$ cat src/rtl/pwm_seq_pkg.sv
// Shared types and constants for the PWM duty-cycle sequencer.
package pwm_seq_pkg;

    // Sequencer FSM states
    typedef enum logic [1:0] {
        S_IDLE   = 2'd0,
        S_WAIT   = 2'd1,
        S_SETUP  = 2'd2,
        S_ACCESS = 2'd3
    } seq_state_e;

    // Word offsets of the target PWM slave's register map
    localparam int unsigned REG_CTRL = 0;
    localparam int unsigned REG_PSCR = 1;
    localparam int unsigned REG_CNT  = 2;
    localparam int unsigned REG_CMP  = 3;
    localparam int unsigned REG_CR0  = 4;
    localparam int unsigned REG_CR1  = 5;
    localparam int unsigned REG_CR2  = 6;
    localparam int unsigned REG_CR3  = 7;
    localparam int unsigned REG_STAT = 8;

    // Byte offset of CR0; CRx follow at 4-byte stride
    localparam logic [31:0] CRX_OFFS = 32'h10;

    // Byte address of compare register CRx for channel chn
    function automatic logic [31:0] crx_addr(input logic [31:0] base, input logic [1:0] chn);
        return base + CRX_OFFS + {28'd0, chn, 2'b00};
    endfunction

endpackage

$ cat src/rtl/pwm_seq_tbl.sv
// Duty table: register array with one synchronous write port and one
// combinational read port. Contents are intentionally not reset.
module pwm_seq_tbl #(
    parameter int DEPTH = 16,
    parameter int DW    = 32,
    parameter int AW    = 4
) (
    input  logic          clk_i,
    input  logic          we_i,
    input  logic [AW-1:0] waddr_i,
    input  logic [DW-1:0] wdata_i,
    input  logic [AW-1:0] raddr_i,
    output logic [DW-1:0] rdata_o
);

    logic [DW-1:0] mem_q [DEPTH];

    // Software write port; usable while the sequencer runs
    always_ff @(posedge clk_i) begin
        if (we_i) begin
            mem_q[waddr_i] <= wdata_i;
        end
    end

    // Combinational read of the entry about to be sent
    always_comb begin
        rdata_o = mem_q[raddr_i];
    end

endmodule

$ cat src/rtl/pwm_duty_seq.sv
// APB4 master that writes one duty-table entry per PWM period into the
// selected channel compare register of a PWM slave.
//
// APB handshake: SETUP drives psel=1/penable=0 with address and data for one
// cycle; ACCESS raises penable and holds address and data unchanged until the
// slave returns pready=1, at which point the transfer completes (pslverr is
// only meaningful in that same cycle). A started transfer is never abandoned
// except by reset.
module pwm_duty_seq
    import pwm_seq_pkg::*;
#(
    parameter int          TBL_DEPTH  = 16,
    parameter int          DATA_WIDTH = 32,
    parameter logic [31:0] PWM_BASE   = 32'h0000_0000
) (
    input  logic                         clk_i,
    input  logic                         rst_n_i,
    input  logic                         start_i,
    input  logic                         stop_i,
    input  logic                         loop_i,
    input  logic [$clog2(TBL_DEPTH)-1:0] len_i,
    input  logic [1:0]                   chn_i,
    input  logic                         trg_i,
    input  logic                         tbl_we_i,
    input  logic [$clog2(TBL_DEPTH)-1:0] tbl_addr_i,
    input  logic [DATA_WIDTH-1:0]        tbl_wdata_i,
    output logic [31:0]                  paddr_o,
    output logic                         psel_o,
    output logic                         penable_o,
    output logic                         pwrite_o,
    output logic [DATA_WIDTH-1:0]        pwdata_o,
    input  logic                         pready_i,
    input  logic                         pslverr_i,
    output logic                         busy_o,
    output logic                         done_o,
    output logic                         err_o,
    output logic                         ovr_o
);

    localparam int AW = $clog2(TBL_DEPTH);

    seq_state_e            state_q, state_d;
    logic [AW-1:0]         idx_q, idx_d;
    logic [AW-1:0]         len_q, len_d;
    logic                  loop_q, loop_d;
    logic [1:0]            chn_q, chn_d;
    logic                  pend_q, pend_d;
    logic                  stop_q, stop_d;
    logic                  err_q, err_d;
    logic                  ovr_q, ovr_d;
    logic                  done_q, done_d;
    logic                  trg_q;
    logic [DATA_WIDTH-1:0] wdata_q, wdata_d;
    logic [DATA_WIDTH-1:0] tbl_rdata;
    logic                  trg_edge;

    pwm_seq_tbl #(
        .DEPTH (TBL_DEPTH),
        .DW    (DATA_WIDTH),
        .AW    (AW)
    ) u_tbl (
        .clk_i   (clk_i),
        .we_i    (tbl_we_i),
        .waddr_i (tbl_addr_i),
        .wdata_i (tbl_wdata_i),
        .raddr_i (idx_q),
        .rdata_o (tbl_rdata)
    );

    // State and control registers
    always_ff @(posedge clk_i or negedge rst_n_i) begin
        if (!rst_n_i) begin
            state_q <= S_IDLE;
            idx_q   <= '0;
            len_q   <= '0;
            loop_q  <= 1'b0;
            chn_q   <= 2'd0;
            pend_q  <= 1'b0;
            stop_q  <= 1'b0;
            err_q   <= 1'b0;
            ovr_q   <= 1'b0;
            done_q  <= 1'b0;
            trg_q   <= 1'b0;
            wdata_q <= '0;
        end else begin
            state_q <= state_d;
            idx_q   <= idx_d;
            len_q   <= len_d;
            loop_q  <= loop_d;
            chn_q   <= chn_d;
            pend_q  <= pend_d;
            stop_q  <= stop_d;
            err_q   <= err_d;
            ovr_q   <= ovr_d;
            done_q  <= done_d;
            trg_q   <= trg_i;
            wdata_q <= wdata_d;
        end
    end

    // Next-state logic: trigger bookkeeping, index advance, run control
    always_comb begin
        state_d  = state_q;
        idx_d    = idx_q;
        len_d    = len_q;
        loop_d   = loop_q;
        chn_d    = chn_q;
        pend_d   = pend_q;
        stop_d   = stop_q;
        err_d    = err_q;
        ovr_d    = ovr_q;
        done_d   = 1'b0;
        wdata_d  = wdata_q;
        trg_edge = trg_i & ~trg_q & (state_q != S_IDLE);

        case (state_q)
            S_IDLE: begin
                // stop beats start when both arrive together
                if (start_i && !stop_i) begin
                    state_d = S_WAIT;
                    len_d   = len_i;
                    loop_d  = loop_i;
                    chn_d   = chn_i;
                    err_d   = 1'b0;
                    ovr_d   = 1'b0;
                    idx_d   = '0;
                    pend_d  = 1'b0;
                    stop_d  = 1'b0;
                end
            end
            S_WAIT: begin
                if (stop_i) begin
                    state_d = S_IDLE;
                    done_d  = 1'b1;
                end else if (trg_edge || pend_q) begin
                    state_d = S_SETUP;
                    // a fresh edge arriving while a pending one is consumed stays pending
                    pend_d  = pend_q & trg_edge;
                end
            end
            S_SETUP: begin
                state_d = S_ACCESS;
                wdata_d = tbl_rdata;
                if (stop_i) stop_d = 1'b1;
                if (trg_edge) begin
                    if (pend_q) ovr_d = 1'b1;
                    else        pend_d = 1'b1;
                end
            end
            S_ACCESS: begin
                if (stop_i) stop_d = 1'b1;
                if (trg_edge) begin
                    if (pend_q) ovr_d = 1'b1;
                    else        pend_d = 1'b1;
                end
                if (pready_i) begin
                    if (pslverr_i) begin
                        err_d   = 1'b1;
                        state_d = S_IDLE;
                        done_d  = 1'b1;
                    end else if (stop_q || stop_i) begin
                        state_d = S_IDLE;
                        done_d  = 1'b1;
                    end else if ((idx_q == len_q) && !loop_q) begin
                        state_d = S_IDLE;
                        done_d  = 1'b1;
                    end else begin
                        idx_d   = (idx_q == len_q) ? '0 : idx_q + 1'b1;
                        state_d = S_WAIT;
                    end
                end
            end
            default: begin
                state_d = S_IDLE;
            end
        endcase
    end

    // APB drive and status outputs; data comes live from the table in SETUP
    // and from the captured copy in ACCESS so a table write cannot disturb it
    always_comb begin
        psel_o    = (state_q == S_SETUP) || (state_q == S_ACCESS);
        penable_o = (state_q == S_ACCESS);
        pwrite_o  = psel_o;
        paddr_o   = psel_o ? crx_addr(PWM_BASE, chn_q) : 32'd0;
        pwdata_o  = '0;
        if (state_q == S_SETUP)  pwdata_o = tbl_rdata;
        if (state_q == S_ACCESS) pwdata_o = wdata_q;
        busy_o    = (state_q != S_IDLE);
        done_o    = done_q;
        err_o     = err_q;
        ovr_o     = ovr_q;
    end

endmodule
$ cat config.mk
export PLATFORM = asap7
export DESIGN_NAME = pwm_duty_seq
export DESIGN_NICKNAME = d
export VERILOG_FILES = /design/src/rtl/pwm_seq_pkg.sv /design/src/rtl/pwm_seq_tbl.sv /design/src/rtl/pwm_duty_seq.sv
export SDC_FILE = /design/constraint.sdc
export NUM_CORES = 1
export LEC_CHECK = 0
export BUFFER_PORTS_ARGS = -buffer_cell BUFx4_ASAP7_75t_R
export CAP_MARGIN = 20
export CORE_MARGIN = 1
export CORE_UTILIZATION = 62
export CORNER = WC
export CTS_CLUSTER_DIAMETER = 15
export CTS_CLUSTER_SIZE = 30
export DETAILED_ROUTE_END_ITERATION = 10
export PLACE_DENSITY = 0.87
export SLEW_MARGIN = 20
export SYNTH_ARGS = -nofsm -noshare
export SYNTH_HDL_FRONTEND = slang
export SYNTH_SLANG_ARGS = --single-unit
$ cat constraint.sdc
# times in ps, capacitances in fF
create_clock -name clk_i -period 470 [get_ports clk_i]
set_input_delay 70.5 -clock clk_i [delete_from_list [all_inputs] [get_ports clk_i]]
set_output_delay 70.5 -clock clk_i [all_outputs]
set_load 5 [all_outputs]
==> reports/qor.txt <==
RUN STATUS
----------------------------------------------------------------------------------------
Run status                                                                  complete, but fails checks
Violations in the final reports                                             negative setup slack

LOGIC SYNTHESIS
----------------------------------------------------------------------------------------
Leading register cell type out of synthesis                                 DFFHQNx1_ASAP7_75t_R
Most common cell in the synthesized netlist                                 AO21x1_ASAP7_75t_R
Commonest cells in the netlist                                              AO21x1_ASAP7_75t_R (811), NOR2x1_ASAP7_75t_R (526), DFFHQNx1_ASAP7_75t_R (512)
Async set-or-reset flop fraction in the synthesized netlist                        9.06%
Number of register bits inferred by synthesis                                        563
Cell area after synthesis                                                      366 sq um
Fraction of synthesized cell area taken by the top area cell type                  40.8%
Number of warnings issued by yosys                                                     1
Dominant cell type by area after synthesis                                  DFFHQNx1_ASAP7_75t_R
Fraction of the yosys area taken by sequential cells                               46.1%
Average size of a mapped cell                                                0.133 sq um
Synth cell types                                                                      35
Synth area leaders                                                          DFFHQNx1_ASAP7_75t_R (41%), AO21x1_ASAP7_75t_R (19%), NOR2x1_ASAP7_75t_R (13%)
Synthesized netlist cell count                                                      2750

WORST SETUP PATH
----------------------------------------------------------------------------------------
Register-to-register path setup slack                                             -43 ps
Crit path required time                                                           400 ps
Category of the worst setup path capture point                                output pin
Max Fanout on Critical Path                                                           10
Critical path arrival                                                             596 ps
Kind of start point of the critical path                                        register
Category of the most critical setup path                                    register to output pin

FINAL LAYOUT
----------------------------------------------------------------------------------------
Layout fillers                                                                      2522
Core utilization of the finished layout                                            69.0%
Multi-input gate area                                                          174 sq um
Finished layout cell area                                                      402 sq um
Nets@finish                                                                         2958
Proportion of layout cells with a drive suffix above 1                             25.7%
ANT cells                                                                              0
Sequential cell area                                                           169 sq um
Growth of design area from synthesis to finish                                     9.78%

STA
----------------------------------------------------------------------------------------
Worst slew slack as a fraction of its limit                                        37.0%
Portion of the clock cycle consumed by the worst path in the final layout           142%
Highest Clock Rate                                                              1500 MHz
Summed negative setup slack over all endpoints                                  -6088 ps
Worst Clk Skew                                                                   13.9 ps
Pin slew with the least headroom to its limit                                     202 ps
# setup viols final                                                                   44
Final count of hold timing violations                                                  0
Pins over their slew limit                                                             0
Min setup slack post-route                                                       -197 ps
Final Critical Period                                                             667 ps
RSZ-0062 raised after global routing                                                 yes

ROUTE
----------------------------------------------------------------------------------------
DR iter-0 viols                                                                      776
ANT nets after route                                                                   0
Via-per-instance ratio                                                              8.16
Number of vias after detailed routing                                              25300
Post-route DRC                                                                         0
Detailed Route WL                                                           8160 microns
Routed length per placed instance                                           2.64 microns
Router iterations before antenna repair                                                6

GLOBAL ROUTING
----------------------------------------------------------------------------------------
Aggregate global-route resource usage                                              13.6%
Vias in the first global route                                                     22800
Global-route wire length before repair                                      12300 microns
Largest net degree at the start of global routing                                     49
Final global-route overflow total                                                      0

HOLD PATH
----------------------------------------------------------------------------------------
Type of the most critical hold path                                         input pin to register

FLOORPLAN
----------------------------------------------------------------------------------------
Starting density of the core                                                       62.8%
Number of placement rows                                                              89
DIE AREA                                                                       692 sq um
Die X                                                                       26.3 microns
Placeable core area                                                            583 sq um
Die H                                                                       26.3 microns
Boundary pin count                                                                   122

FLOW RUN
----------------------------------------------------------------------------------------
Number of violations of the max-capacitance limit                                      0

CLOCKING
----------------------------------------------------------------------------------------
Num Clock Sinks                                                                      563
Longest Clk Path Bufs                                                                  3
Number of clock buffers inserted by TritonCTS                                         22
Worst-skew pair later-pin latency                                                 137 ps
H-tree levels                                                                          1
Clock transition at path regs                                                      35 ps
CTS tree                                                                            done
CTS root buf                                                                BUFx8_ASAP7_75t_R

POWER
----------------------------------------------------------------------------------------
Worst voltage drop across the vdd grid                                         0.00410 V
Power density of the placed cells                                           10500 mW/mm^2
Leakage power total                                                              4850 nW

PLACEMENT
----------------------------------------------------------------------------------------
I/O Buffers                                                                           92
Placed wire-length estimate after detailed placement                        4950 microns
Final estimated routing congestion in global placement                             0.567
Placed inst area                                                               376 sq um
Post-Place Setup Slack                                                          -52.3 ps

[power breakdown]
part / leakage [nW] / internal (mW) / switching [mW] / total (mW)
Combinational: 2990 / 1.05 / 0.756 / 1.81
Clock: 163 / 0.265 / 0.343 / 0.607
Sequential: 1710 / 1.60 / 0.196 / 1.80
[per-stage QoR]
stage | hold WS [ps] | power (mW) | cells
6_report | 1.30 | 4.21 | 3095
4_1_cts | 1.45 | 4.12 | 3073
3_5_place_dp | 91.0 | 3.39 | 2955
5_1_grt | 2.61 | 4.31 | 3095
3_3_place_gp | 90.3 | 3.36 | 2955
2_1_floorplan | 42.3 | 3.15 | 2828
[worst max-delay path: stages, from the launching register on]
cell and delay (ps):
DFFASRHQNx1_ASAP7_75t_R 95, BUFx6f_ASAP7_75t_R 49, BUFx12f_ASAP7_75t_R 39, BUFx12f_ASAP7_75t_R 32, AND2x4_ASAP7_75t_R 29, AO21x1_ASAP7_75t_R 32, AO222x2_ASAP7_75t_R 67, OAI22x1_ASAP7_75t_R 38
AO21x2_ASAP7_75t_R 41, BUFx6f_ASAP7_75t_R 28
[placed cells by master (no fill, tap or decap), drive strengths merged]
| master | netlist | final |
|---|---|---|
| OA21 | 6 | 6 |
| AND5 | 2 | 2 |
| OAI21 | 3 | 3 |
| OR5 | 2 | 2 |
| INV | 53 | 56 |
| DFFASRHQN | 51 | 51 |
| OR4 | 2 | 2 |
| NOR2 | 526 | 526 |
| TIELO | 1 | 29 |
| NAND2 | 9 | 9 |
| AO221 | 64 | 64 |
| AND3 | 10 | 10 |
| NOR3 | 1 | 1 |
| XNOR2 | 5 | 5 |
| AND4 | 4 | 4 |
| AO222 | 32 | 32 |
| DFFHQN | 512 | 512 |
| BUF | 278 | 364 |
| AOI211 | 1 | 1 |
| TIEHI | 1 | 51 |
| OA211 | 2 | 2 |
| AO32 | 2 | 2 |
| AOI21 | 1 | 1 |
| OAI22 | 32 | 32 |
| AO21 | 875 | 875 |
| OR3 | 4 | 4 |
| AND2 | 270 | 270 |
| AO22 | 1 | 1 |
[final cells by class]
class | count | share of cell area [%]
multi-input cells | 1854 | 43.2
flip-flops and latches | 563 | 41.9
repair buffers | 331 | 9.99
clock buffers | 33 | 1.91
well taps | 178 | 1.29
tie cells | 80 | 0.870
inverters | 53 | 0.624
repair inverters | 2 | 0.0907
clock inverters | 1 | 0.0290
[registers in the layout, summed over array words and instances (netlist names)]
signal,flops
wdata_q,32
chn_q,2
pend_q,1
u_tbl.mem_q,512
done_o,1
trg_q,1
idx_q,4
ovr_o,1
len_q,4
stop_q,1
state_q,2
loop_q,1
err_o,1
[final timing paths]
kind / startpoint / cells after the start / endpoint
worst max-delay path: idx_q[0]$_DFFE_PN0P_ / 9 / pwdata_o[25]
min in group asynchronous: rst_n_i / 4 / wdata_q[2]$_DFFE_PN0P_
worst min-delay path: start_i / 4 / pend_q$_DFFE_PN0P_
worst min register to register: u_tbl.mem_q[1][22]$_DFFE_PP_ / 2 / u_tbl.mem_q[1][22]$_DFFE_PP_
max in group asynchronous: rst_n_i / 4 / wdata_q[22]$_DFFE_PN0P_
worst max register to register: idx_q[0]$_DFFE_PN0P_ / 11 / wdata_q[29]$_DFFE_PN0P_
[per-layer routing]
metal	up-vias	track usage, %	wire length [microns]
M1	9481	-	-
M2	13600	32.4	2660
M3	2004	29.2	4140
M4	179	2.15	1160
M5	0	1.95	198
M6	0	0	0
M7	-	0	0
[logic make-up after synthesis]
| group | Yosys count | share of synthesized area, % |
|---|---|---|
| DFF | 563 | 46.1 |
| buffers and inverters | 331 | 6.78 |
| and+or+nand+nor | 830 | 19.9 |
| other | 2 | 0.0239 |
| xor gates and xnor gates | 5 | 0.219 |
| AOI/OAI and AO/OA | 1019 | 27.0 |
[repair_timing]
action | 4_1_cts | 5_1_grt
hold endpoints to repair | 550 | 0
cloned | 15 | 9
pin swaps | 19 | 28
setup buffers | 13 | 15
endpoints found under the setup margin | 39 | 50
hold buffers | 56 | 0
No activity file was read; power rests on OpenSTA's default activity.
